==> src/rtl/mmio_uart_tx.sv <==
// Memory-mapped 8N1 UART transmitter: CPU stores to DATA are queued in a FIFO
// and serialised on tx; STATUS exposes count, overflow, full and busy.
module mmio_uart_tx #(
  parameter logic [31:0] BASE_ADDR    = 32'hFFFF_0000,
  parameter int          DEPTH        = 8,
  parameter int          CLKS_PER_BIT = 868
) (
  input  logic        clk,
  input  logic        reset,
  input  logic [31:0] address,
  input  logic [31:0] writeData,
  input  logic        memRead,
  input  logic        memWrite,
  output logic [31:0] readData,
  output logic        hit,
  output logic        tx
);

  localparam int PW = $clog2(DEPTH);
  localparam int CW = $clog2(DEPTH + 1);
  localparam int BW = $clog2(CLKS_PER_BIT);
  localparam logic [31:0]   STATUS_ADDR = BASE_ADDR + 32'd4;
  localparam logic [BW-1:0] LAST_TICK   = BW'(CLKS_PER_BIT - 1);
  localparam logic [CW-1:0] DEPTH_C     = CW'(DEPTH);

  typedef enum logic [1:0] {IDLE, START, DATA, STOP} stateT;

  stateT         state, nextState;
  logic [7:0]    shift, shiftNext;
  logic [BW-1:0] bitCnt, bitCntNext;
  logic [2:0]    bitIdx, bitIdxNext;
  logic          txNext;

  logic [7:0]    fifoMem [DEPTH];
  logic [PW-1:0] rdPtr, wrPtr;
  logic [CW-1:0] count;
  logic          overflow;

  logic dataHit, statusHit, full, empty, busy, push, pop, overflowSet, bitEnd;
  logic [7:0] countByte;
  logic unusedBits;

  assign unusedBits  = ^writeData[31:8];
  assign dataHit     = (address == BASE_ADDR);
  assign statusHit   = (address == STATUS_ADDR);
  assign hit         = dataHit | statusHit;
  assign full        = (count == DEPTH_C);
  assign empty       = (count == '0);
  assign busy        = (state != IDLE) | ~empty;
  assign push        = memWrite & dataHit & ~full;
  assign overflowSet = memWrite & dataHit & full;
  assign bitEnd      = (bitCnt == LAST_TICK);
  assign countByte   = 8'(count);

  // STATUS shows pre-edge register state; every other read returns zero.
  always_comb begin
    readData = 32'h0;
    if (memRead && statusHit)
      readData = {16'h0, countByte, 5'b0, overflow, full, busy};
  end

  // Serializer next-state logic; tx is registered from the next state so it never glitches.
  always_comb begin
    nextState  = state;
    shiftNext  = shift;
    bitIdxNext = bitIdx;
    bitCntNext = bitEnd ? '0 : bitCnt + BW'(1);
    pop        = 1'b0;
    case (state)
      IDLE: begin
        bitCntNext = '0;
        if (!empty) begin
          pop       = 1'b1;
          nextState = START;
          shiftNext = fifoMem[rdPtr];
        end
      end
      START: begin
        if (bitEnd) begin
          nextState  = DATA;
          bitIdxNext = 3'd0;
        end
      end
      DATA: begin
        if (bitEnd) begin
          if (bitIdx == 3'd7) begin
            nextState = STOP;
          end else begin
            bitIdxNext = bitIdx + 3'd1;
            shiftNext  = {1'b0, shift[7:1]};
          end
        end
      end
      STOP: begin
        if (bitEnd) begin
          if (!empty) begin
            pop       = 1'b1;
            nextState = START;
            shiftNext = fifoMem[rdPtr];
          end else begin
            nextState = IDLE;
          end
        end
      end
      default: nextState = IDLE;
    endcase
    case (nextState)
      START:   txNext = 1'b0;
      DATA:    txNext = shiftNext[0];
      default: txNext = 1'b1;
    endcase
  end

  always_ff @(posedge clk) begin
    if (reset) begin
      state    <= IDLE;
      shift    <= 8'h0;
      bitCnt   <= '0;
      bitIdx   <= 3'd0;
      tx       <= 1'b1;
      rdPtr    <= '0;
      wrPtr    <= '0;
      count    <= '0;
      overflow <= 1'b0;
    end else begin
      state  <= nextState;
      shift  <= shiftNext;
      bitCnt <= bitCntNext;
      bitIdx <= bitIdxNext;
      tx     <= txNext;
      if (push) wrPtr <= wrPtr + PW'(1);
      if (pop)  rdPtr <= rdPtr + PW'(1);
      case ({push, pop})
        2'b10:   count <= count + CW'(1);
        2'b01:   count <= count - CW'(1);
        default: count <= count;
      endcase
      // A dropped store on the same edge as a STATUS read keeps overflow set.
      if (overflowSet)
        overflow <= 1'b1;
      else if (memRead && statusHit)
        overflow <= 1'b0;
    end
  end

  always_ff @(posedge clk) begin
    if (push) fifoMem[wrPtr] <= writeData[7:0];
  end

endmodule

==> config.mk <==
export PLATFORM = ihp-sg13g2
export DESIGN_NAME = mmio_uart_tx
export DESIGN_NICKNAME = d
export VERILOG_FILES = /design/src/rtl/mmio_uart_tx.sv
export SDC_FILE = /design/constraint.sdc
export NUM_CORES = 1
export LEC_CHECK = 0
export ABC_AREA = 1
export BUFFER_PORTS_ARGS = -buffer_cell sg13g2_buf_2
export CORE_ASPECT_RATIO = 1.25
export CORE_MARGIN = 22
export CORE_UTILIZATION = 55
export DETAILED_ROUTE_END_ITERATION = 8
export PLACE_DENSITY = 0.8
export SKIP_CTS_REPAIR_TIMING = 1
export SLEW_MARGIN = 20
export SYNTH_ARGS = -nofsm -noshare
export SYNTH_HDL_FRONTEND = slang
export SYNTH_SLANG_ARGS = --single-unit
export TNS_END_PERCENT = 50
==> constraint.sdc <==
create_clock -name clk -period 2.9 [get_ports clk]
set_clock_uncertainty 0.1 [all_clocks]
set_input_delay 0 -clock clk [delete_from_list [all_inputs] [get_ports clk]]
set_output_delay 0 -clock clk [all_outputs]
set_load 0.02 [all_outputs]
Word-level counts from Yosys, hierarchy flattened
Memory sizes are Yosys's and may differ from the RTL's. A register that Yosys moved wholly into a read port is not among the register bits.
Index checks and enable logic that the tools add are counted.
Widths: inputs -> output; s select.

storage, ports and cells
  memories = 1
  bits of input ports = 68
  flip-flop bits (word level) = 35
  bits in writable memories = 64
  word-level logic and storage cells = 79
  output and inout bits = 34

memories
  memory   words  width  read ports  clocked after memory_dff  wr ports  RTL line  source
  fifoMem  8      8      1           1                         1         34        logic [7:0] fifoMem [DEPTH];

operators by class
  bitwise gates (word level) = 7
  add/subtract/negate cells = 6
  eq/ne operators = 16
  muxes and demuxes = 28
  reductions and logical operators = 11

operators by type and width
  kind                   count
  $eq 32x32->1 const B   2
  $mux 8                 4
  $pmux 8 s3             1
  $mux 3                 5
  $mux 12                1
  $add 10x1->10 const B  1
  $eq 10x10->1 const B   1
  $mux 2                 5
  $add 3x1->3 const B    3
  $eq 2x2->1 const B     4
  $ne 2x2->1 const B     4
  $pmux 2 s4             1
  $pmux 4 s2             1
  $reduce_and 4->1       2
  $reduce_bool 2->1      4
  $mux 1                 7
  $eq 2x1->1 const B     3
  $pmux 3 s2             1
  $add 4x1->4 const B    1
  $eq 4x4->1 const B     1
  $logic_not 4->1        1
  $pmux 1 s2             2
  $sub 4x1->4 const B    1
  $and 1x1->1            3
  7 further kinds        9

Longest topological paths before layout
Gate-level depths: netlist (run 1).

  depth in word-level cells = 6
  gate-level depth with buffers = 13
  gate-level depth less buffers = 12

Worst setup path after synthesis (run 1)
OpenSTA, ideal clock, no wires.

  kind = register -> register
  start point = reg bitCnt[0]
  end point = reg count[3]
  period minus slack after synthesis = 1,294 ps
  library setup time = 119 ps
  data arrival time = 1,074 ps
  stages on the path, launching flop included = 11
  path buffers = 0
  required time = 2,681 ps
  path slack = 1,606 ps
  cell sequence = dfrbpq_1 > nand3_1 > nor2_2 > nand3_1 > nand2_2 > nand2_2 > xnor2_1 > nor2_2 > nand2_2 > nand2_2 > nor2b_2

on the way
  word-level cells in the longest chain between the ends = 5
  elaborated cells between the ends (all ways) = 7
  those cells by class = eq/ne: 3; mux: 3; reduce/logical: 1

ends and longest elaborated chain
  element                                          RTL line  source
  start, declared                                  30        logic [BW-1:0] bitCnt, bitCntNext;
  start signal, assigned                           128       bitCnt <= bitCntNext;
  $eq 10x10->1 (*)                                 52        assign bitEnd = (bitCnt == LAST_TICK);
  $mux 1 (*)                                       95        if (bitEnd) begin
  $pmux 1 s2 (*)                                   69        case (state)
  $eq 2x1->1 or $eq 2x2->1 (tied branches)         133       case ({push, pop})
  $pmux 4 s2 or $reduce_bool 2->1 (tied branches)  --
  end signal, assigned                             134       2'b10: count <= count + CW'(1);
  end signal, assigned                             135       2'b01: count <= count - CW'(1);
  end signal, assigned                             136       default: count <= count;
  end, declared                                    36        logic [CW-1:0] count;

Mark *: on every way between the ends. The rest lies on a longest branch, timed or not.
A chain may end at the register's enable or synchronous reset.

Worst setup path after layout (run 1)
  start point = reg count[0]
  end point = mem fifoMem[7][6]

on the way
  word-level cells in the longest chain between the ends = 5

ends and longest elaborated chain
  element                       RTL line  source
  $eq 4x4->1                    47        assign full = (count == DEPTH_C);
  $not 1->1                     50        assign push = memWrite & dataHit & ~full;
  $and 1x1->1                   50
  $mux 1                        147       if (push) fifoMem[wrPtr] <= writeData[7:0];
  $mux 1 (implied by the code)  147
  end, declared                 34

No other way between the ends.

==> impl_results.rst, run 1 <==
.. list-table::
   :header-rows: 1

   * - Metric
     - Value
   * - Width of the die
     - roughly 160 µm
   * - DRC violation count after routing
     - 0
   * - Wire length on Metal2
     - 11.5 mm
   * - Wire length on Metal4
     - a little over 800 µm
   * - Complex-gate fraction of the synthesized area
     - between 10% and 20%
   * - Fraction of final layout cells with drive strength greater than 1
     - roughly a tenth
   * - # rows
     - 39
   * - Routed Antenna Nets
     - 0
   * - Count of maximum capacitance violations
     - 0
   * - Worst reg2reg path depth
     - 9
   * - Area taken by flip-flops and latches
     - about 0.0050 mm²
   * - Critical Path Sink
     - fifoMem[7][6]$_DFFE_PP_
   * - Port bufs
     - between 50 and 60
   * - Number of nets at the end of the flow
     - approximately 960
   * - Average instance area after synthesis
     - about 14 µm²
   * - Crit path launch type
     - register
   * - Insertion delay of the later-clocked pin in the worst-skew pair
     - 0.30 ns
   * - Unrepaired setup endpoints after global routing
     - false
   * - Max-slew violation count
     - 0
   * - Outcome
     - finished with violations
   * - Proportion of synthesized chip area in sequential cells
     - 50.2%
   * - Number of tap cells inserted
     - 0
   * - Dominant combinational cell family by area after synthesis
     - simple AND/OR/NAND/NOR gates
   * - Reg-to-reg critical path startpoint
     - count[0]$_SDFFE_PP0P_
   * - Routed wire length
     - 19.0 mm
   * - Share of synthesized area spent on multiplexers
     - 0%
   * - Final count of hold timing violations
     - 0
   * - Failing checks
     - max-fanout violations
   * - Remaining max-slew budget at the tightest pin
     - 82.3%
   * - Source of the critical timing path
     - count[0]$_SDFFE_PP0P_
   * - Area of the mapped netlist
     - ~0.01 mm²
   * - Sum Neg Setup Slack
     - 0 ns
   * - Core ar.
     - approximately 0.018 mm²
   * - Total number of H-tree levels
     - 4
   * - Count of fill cells added during filler insertion
     - between 900 and 1000
   * - Setup-failing EPs final
     - 0
   * - XOR/XNOR Fraction of Synth Area
     - less than 1%
   * - Class of the most critical setup path
     - register to register
   * - Number of search-and-repair iterations in the first detailed-routing pass
     - 4
   * - Vias
     - just under 5000
   * - CTS buffer count
     - 17
   * - Ys Warns
     - 1
   * - Final period utilization
     - between 60% and 70%
   * - Via count normalized by instance count
     - approximately 5.5
   * - Category of the worst setup path capture point
     - register
   * - Post-detailed-route wirelength per cell
     - ~21 µm
   * - Die outline height
     - approximately 190 µm
   * - Register-to-register setup slack
     - slightly above 1 ns
   * - Simple-gate area share of the yosys netlist
     - between 20% and 30%
   * - Clock net sink count
     - 102
   * - Layout Area Growth over Synthesis
     - 21.5%
   * - Pre-CTS setup slack
     - roughly 1.1 ns
   * - Gr usage total
     - approximately 8.0%
   * - Highest achievable clock rate
     - approximately 540 MHz
   * - Wire length of the first global-routing pass
     - roughly 30 mm
   * - Areal power density over the cells
     - between 300 and 400 mW/mm²
   * - Boundary Pins
     - a little over 100
   * - Root buffer selected by CTS
     - sg13g2_buf_8
   * - Area of the die
     - about 0.032 mm²
   * - Maximum root-to-sink buffer count
     - 2
   * - Slew of the pin with the lowest slew margin
     - ~0.44 ns
   * - Data required time at the worst endpoint
     - about 3 ns
   * - Clock edge transition at the registers on the reported setup and hold paths
     - around 0.03 ns
   * - Sum of overflow across all layers after global routing
     - 0
   * - Placed wire-length estimate
     - roughly 15 mm
   * - Violation count after the first detailed-route iteration
     - approximately 230
   * - Min cycle time layout
     - 1.86 ns
   * - Number of global-route vias before repair
     - 4730
   * - Effective utilization at floorplan
     - a little under three fifths
   * - Type of the tightest min-delay check
     - primary input to register
   * - TritonCTS clock tree
     - done
   * - Total inserted antenna cells
     - 0
   * - Critical path fanouts, max
     - 8
   * - P_leak
     - between 400 and 500 nW
   * - Antenna violations before repair
     - 0
   * - Endpoint of the worst register-to-register path
     - fifoMem[7][6]$_DFFE_PP_
   * - Routability Congestion
     - around 0.5
   * - Worst-case setup margin in the final layout
     - just over 1 ns
   * - Largest net degree at the start of global routing
     - 17
   * - Max-fanout violation count
     - 1
   * - Routed length on Metal3
     - 6.73 mm
   * - Post-Synthesis Cells
     - slightly above 700
   * - Data arrival time of the critical path
     - approximately 1.9 ns
   * - Area used by multi-input combinational logic
     - roughly 0.0040 mm²
   * - Number of flip-flops and latches in the synthesized netlist
     - between 100 and 150
   * - Worst supply voltage drop on vdd
     - 0.0230 V
   * - Count of unique library cells instantiated by Yosys
     - 30
## area by class of cell
class / instances / share of cell area [%]
repair buffers: 98 / 7.56
clock buffers: 17 / 6.19
inverters: 92 / 4.20
flip-flops and latches: 102 / 41.3
multi-input cells: 457 / 32.7
tie cells: 127 / 7.62
clock inverters: 10 / 0.450
## report_power, final
group	internal, mW	total [mW]	switching (mW)
Clock	0.836	1.25	0.410
Combinational	0.221	0.654	0.432
Sequential	2.05	2.11	0.0555
Total	3.11	4.01	0.897
## how the worst min path moves through the flow
stage	startpoint	endpoint	slack, ns	depth (start not counted)
2_1_floorplan	address[2]	overflow$_SDFFE_PP0P_	0.08	3
3_3_place_gp	reset	state[0]$_SDFF_PP0_	0.06	2
3_5_place_dp	reset	state[0]$_SDFF_PP0_	0.06	2
4_1_cts	reset	state[0]$_SDFF_PP0_	-0.25	2
5_1_grt	memRead	overflow$_SDFFE_PP0P_	0.01	4
6_report	memRead	overflow$_SDFFE_PP0P_	0.02	4
## layout by cell type (no fill, tap or decap)
cell type             count
sg13g2_nand4_1           10
sg13g2_tiehi            102
sg13g2_buf_2             52
sg13g2_a22oi_1            1
sg13g2_nor2b_2            3
sg13g2_tielo             25
sg13g2_buf_16            16
sg13g2_nor2_1            71
sg13g2_nor3_2             4
sg13g2_nand2_2            7
sg13g2_nor3_1            22
sg13g2_nor2_2             6
sg13g2_inv_1            100
sg13g2_nand3_1           44
sg13g2_a221oi_1           6
sg13g2_buf_8              1
sg13g2_dfrbpq_1         102
sg13g2_and2_1             1
sg13g2_a21oi_1           68
sg13g2_nand2_1          110
sg13g2_dlygate4sd3_1     12
sg13g2_inv_4              1
sg13g2_inv_2              1
sg13g2_nor2b_1           10
sg13g2_a21o_1             1
sg13g2_nor4_1             4
sg13g2_buf_1             34
sg13g2_nand3b_1           1
sg13g2_nand2b_1           4
sg13g2_o21ai_1           83
sg13g2_xnor2_1            1
## synth_stat cells, drive strengths merged
cell type,number,area (µm²)
nand3,44,399
buf,56,481
a21o,1,12.7
a22oi,1,10.8
dfrbpq,102,5000
tiehi,1,7.26
a21oi,68,617
xnor2,1,14.5
nand4,10,109
nor3,26,265
nand3b,1,12.7
tielo,1,7.26
a221oi,6,87.1
nor2,77,581
nor4,4,43.5
o21ai,83,753
nand2b,4,36.3
inv,92,508
nor2b,13,129
and2,1,9.07
nand2,117,875
## logic make-up (layout without fill, tap and decap cells)
logic type	count (synthesis)	count (layout)
buffers and inverters	148	217
other	2	127
AO/OA/AOI/OAI	159	159
XOR/XNOR	1	1
flip-flops	102	102
AND/OR/NAND/NOR	297	297
## worst max-delay path: stages (launching register included)
cell and delay (ns):
sg13g2_dfrbpq_1 0.22, sg13g2_nor3_1 0.08, sg13g2_nand2_1 0.10, sg13g2_nand4_1 0.38, sg13g2_nor2_1 0.18, sg13g2_nand3_1 0.19, sg13g2_buf_1 0.19, sg13g2_buf_1 0.17
sg13g2_nand2_1 0.07, sg13g2_o21ai_1 0.05
## registers in the layout, indices dropped and copies added, names as in the netlist, named ones only
name / count
fifoMem: 64
bitCnt: 10
shift: 8
count: 4
bitIdx: 3
rdPtr: 3
wrPtr: 3
state: 2
overflow: 1
tx: 1
## metrics by stage
| stage | instances | total power [mW] | hold slack, ns | area (µm²) | util (%) |
|---|---|---|---|---|---|
| 4_1_cts | 891 | 4.01 | -0.250 | 11900 | 67.3 |
| 2_1_floorplan | 834 | 2.58 | 0.0779 | 10900 | - |
| 5_1_grt | 903 | 4.16 | 0.0125 | 12100 | 68.4 |
| 3_5_place_dp | 864 | 2.76 | 0.0631 | 11100 | 62.7 |
| 6_report | 903 | 4.01 | 0.0156 | 12100 | 68.4 |
| 3_3_place_gp | 864 | 2.73 | 0.0578 | 11100 | 62.7 |
## per-layer routing
metal   vias up  GRT usage, %  share of wire [%]
Metal5        -             0                  0
Metal3      135          10.5                 35
Metal1     2620             -                  -
Metal4        0         0.222                4.3
Metal2     2178          22.7                 60
(Power assumes the default switching activity.)
==> run 2: changes to the inputs <==
==> constraint.sdc (replaced) <==
create_clock -name clk -period 1.8 [get_ports clk]
set_clock_uncertainty 0.1 [all_clocks]
set_input_delay 0 -clock clk [delete_from_list [all_inputs] [get_ports clk]]
set_output_delay 0 -clock clk [all_outputs]
set_load 0.02 [all_outputs]
==> run 2 against run 1 <==
  * The run still ends with max-fanout violations unresolved
  * Critical path depth down 2
  * Sequential power up 61%
  * Combinational power up 64%
  * First-iteration DRC count up 11%
  * Worst setup slack worse by 0.84 ns
  * Flip-flop and latch count unchanged
  * Largest cell class unchanged
==> impl_results.rst, run 2 (synthesis gave the netlist of run 1 again) <==
.. list-table::
   :header-rows: 1

   * - Metric
     - Value
   * - Outcome
     - finished with violations
   * - Failing checks
     - max-fanout violations
   * - Areal power density over the cells
     - 533 mW/mm²
   * - Number of global-route vias before repair
     - roughly 5000
   * - Number of search-and-repair iterations in the first detailed-routing pass
     - 4
   * - Critical path fanouts, max
     - 6
   * - Effective utilization at floorplan
     - between 50% and 60%
   * - Crit path launch type
     - register
   * - Core ar.
     - 0.0177 mm²
   * - Maximum root-to-sink buffer count
     - 2
   * - Total power after layout
     - between 6 and 7 mW
   * - Total number of H-tree levels
     - 4
   * - Type of the tightest min-delay check
     - primary input to register
   * - Max-slew violation count
     - 0
   * - Post-detailed-route wirelength per cell
     - slightly above 20 µm
   * - Largest registers ranked by flip-flop count
     - fifoMem: 64 flops, bitCnt: 10 flops, shift: 8 flops
   * - Placed wire-length estimate
     - ~15 mm
   * - Worst reg2reg path depth
     - 7
   * - Power share of the clock group
     - between 30% and 40%
   * - Register with the most flip-flops
     - fifoMem
   * - Largest net degree at the start of global routing
     - 17
   * - Routed Antenna Nets
     - 0
   * - Unrepaired setup endpoints after global routing
     - false
   * - Max-fanout violation count
     - 1
   * - Gr usage total
     - between 8 and 9%
   * - Boundary Pins
     - a little over 100
   * - Highest achievable clock rate
     - 624 MHz
   * - Count of maximum capacitance violations
     - 0
   * - Port bufs
     - 52
   * - Net load switching power
     - around 1.4 mW
   * - Clock edge transition at the registers on the reported setup and hold paths
     - approximately 0.030 ns
   * - Most common cell after layout, fill and taps aside
     - sg13g2_nand2_1
   * - Via count normalized by instance count
     - roughly 5.4
   * - Die outline height
     - about 200 µm
   * - Setup-failing EPs final
     - 0
   * - Worst supply voltage drop on vdd
     - between 0.01 and 0.015 V
   * - Data arrival time of the critical path
     - approximately 1.7 ns
   * - Sw frac
     - between 20% and 30%
   * - Source of the critical timing path
     - count[0]$_SDFFE_PP0P_
   * - Final count of hold timing violations
     - 0
   * - Width of the die
     - between 150 and 200 µm
   * - Vias
     - slightly below 5000
   * - Sequential Power Share
     - between 50% and 60%
   * - Total inserted antenna cells
     - 0
   * - Critical Path Sink
     - fifoMem[7][3]$_DFFE_PP_
   * - Internal power
     - about 5.0 mW
   * - Violation count after the first detailed-route iteration
     - between 200 and 300
   * - Data required time at the worst endpoint
     - 1.86 ns
   * - Sum of overflow across all layers after global routing
     - 0
   * - Number of nets at the end of the flow
     - between 900 and 1000
   * - Wire length of the first global-routing pass
     - approximately 30 mm
   * - Category of the worst setup path capture point
     - register
   * - Min cycle time layout
     - around 1.6 ns
   * - Clock net sink count
     - 102
   * - Remaining max-slew budget at the tightest pin
     - a little under nine tenths
   * - Slew of the pin with the lowest slew margin
     - 0.375 ns
   * - Final period utilization
     - 89.0%
   * - CTS buffer count
     - 17
   * - Insertion delay of the later-clocked pin in the worst-skew pair
     - roughly 0.29 ns
   * - Count of fill cells added during filler insertion
     - about 840
   * - P_leak
     - 415 nW
   * - Area of the die
     - ~0.032 mm²
   * - Sum Neg Setup Slack
     - 0 ns
   * - Antenna violations before repair
     - 0
   * - Root buffer selected by CTS
     - sg13g2_buf_8
   * - TritonCTS clock tree
     - done
   * - Endpoint of the worst register-to-register path
     - fifoMem[7][3]$_DFFE_PP_
   * - # rows
     - 39
   * - Highest-count cells in the layout ignoring fill and taps
     - sg13g2_nand2_1 (110), sg13g2_dfrbpq_1 (102), sg13g2_tiehi (102)
   * - Fraction of final layout cells with drive strength greater than 1
     - approximately a tenth
   * - Register-to-register setup slack
     - 0.20 ns
   * - Class of the most critical setup path
     - register to register
   * - Reg-to-reg critical path startpoint
     - count[0]$_SDFFE_PP0P_
   * - Flip-flop count of the largest register after layout
     - 64
   * - Routability Congestion
     - 0.503
   * - DRC violation count after routing
     - 0
   * - Combinational Power Share
     - between 10% and 20%
   * - Routed wire length
     - around 19 mm
   * - Layout Area Growth over Synthesis
     - 21.7%
   * - Number of tap cells inserted
     - 0
==> run 2: cell count changes in the layout (fill, tap and decap cells not counted), sizes merged <==
cell / before / now
dlygate4sd3: 12 / 11
buf: 103 / 107
==> run 2: power by group through the flow <==
stage               clock network (mW)  logic [mW]  registers, mW
floorplan                            0       0.774           3.38
global placement                     0       0.986           3.42
detailed placement                   0        1.03           3.43
CTS                               2.03        1.04           3.40
global route                      2.12        1.21           3.41
finish                            2.00        1.07           3.40
==> run 2: worst max-delay path, stage by stage, from the launching register on <==
cell             delay (ns)
sg13g2_dfrbpq_1        0.23
sg13g2_nor3_1          0.08
sg13g2_nand2_1         0.10
sg13g2_nand4_1         0.35
sg13g2_nor2_1          0.19
sg13g2_nand3_1         0.16
sg13g2_buf_1           0.16
sg13g2_o21ai_1         0.10
==> run 2: routing by layer <==
layer,GRT usage (%),up-vias,routed length (µm)
Metal5,0,-,18
Metal4,0.681,2,867
Metal3,10.8,114,6780
Metal2,22.0,2168,10900
Metal1,-,2623,-
==> run 2: layout make-up <==
| cell class | count | area, µm² | area share (%) |
|---|---|---|---|
| Timing Repair Buffer | 101 | 931 | 7.68 |
| Clock buffer | 17 | 749 | 6.19 |
| Tie cell | 127 | 922 | 7.61 |
| Sequential cell | 102 | 5000 | 41.2 |
| Clock inverter | 10 | 54.4 | 0.449 |
| Multi-Input combinational cell | 457 | 3950 | 32.6 |
| Inverter | 92 | 508 | 4.19 |
==> run 2: how the worst min path moves through the flow <==
stage / from / endpoint / slack (ns) / cells past startpoint
final: address[18] / overflow$_SDFFE_PP0P_ / 0.03 / 6
after global routing: address[18] / overflow$_SDFFE_PP0P_ / 0.05 / 6
after CTS: reset / state[1]$_SDFF_PP0_ / -0.22 / 2
after detailed placement: reset / state[0]$_SDFF_PP0_ / 0.09 / 2
after global placement: reset / state[1]$_SDFF_PP0_ / 0.09 / 2
after floorplan: address[2] / overflow$_SDFFE_PP0P_ / 0.08 / 3
==> run 2: stage by stage <==
step / worst slack, ns / utilization [%] / hold WS [ns] / std cells / instance area (µm²)
after floorplan: 0.506 / - / 0.0779 / 834 / 10900
after global placement: 0.269 / 62.9 / 0.0901 / 868 / 11100
after detailed placement: 0.186 / 62.9 / 0.0927 / 868 / 11100
after CTS: 0.164 / 67.5 / -0.221 / 895 / 11900
after global routing: 0.00564 / 68.5 / 0.0541 / 906 / 12100
final: 0.199 / 68.5 / 0.0344 / 906 / 12100
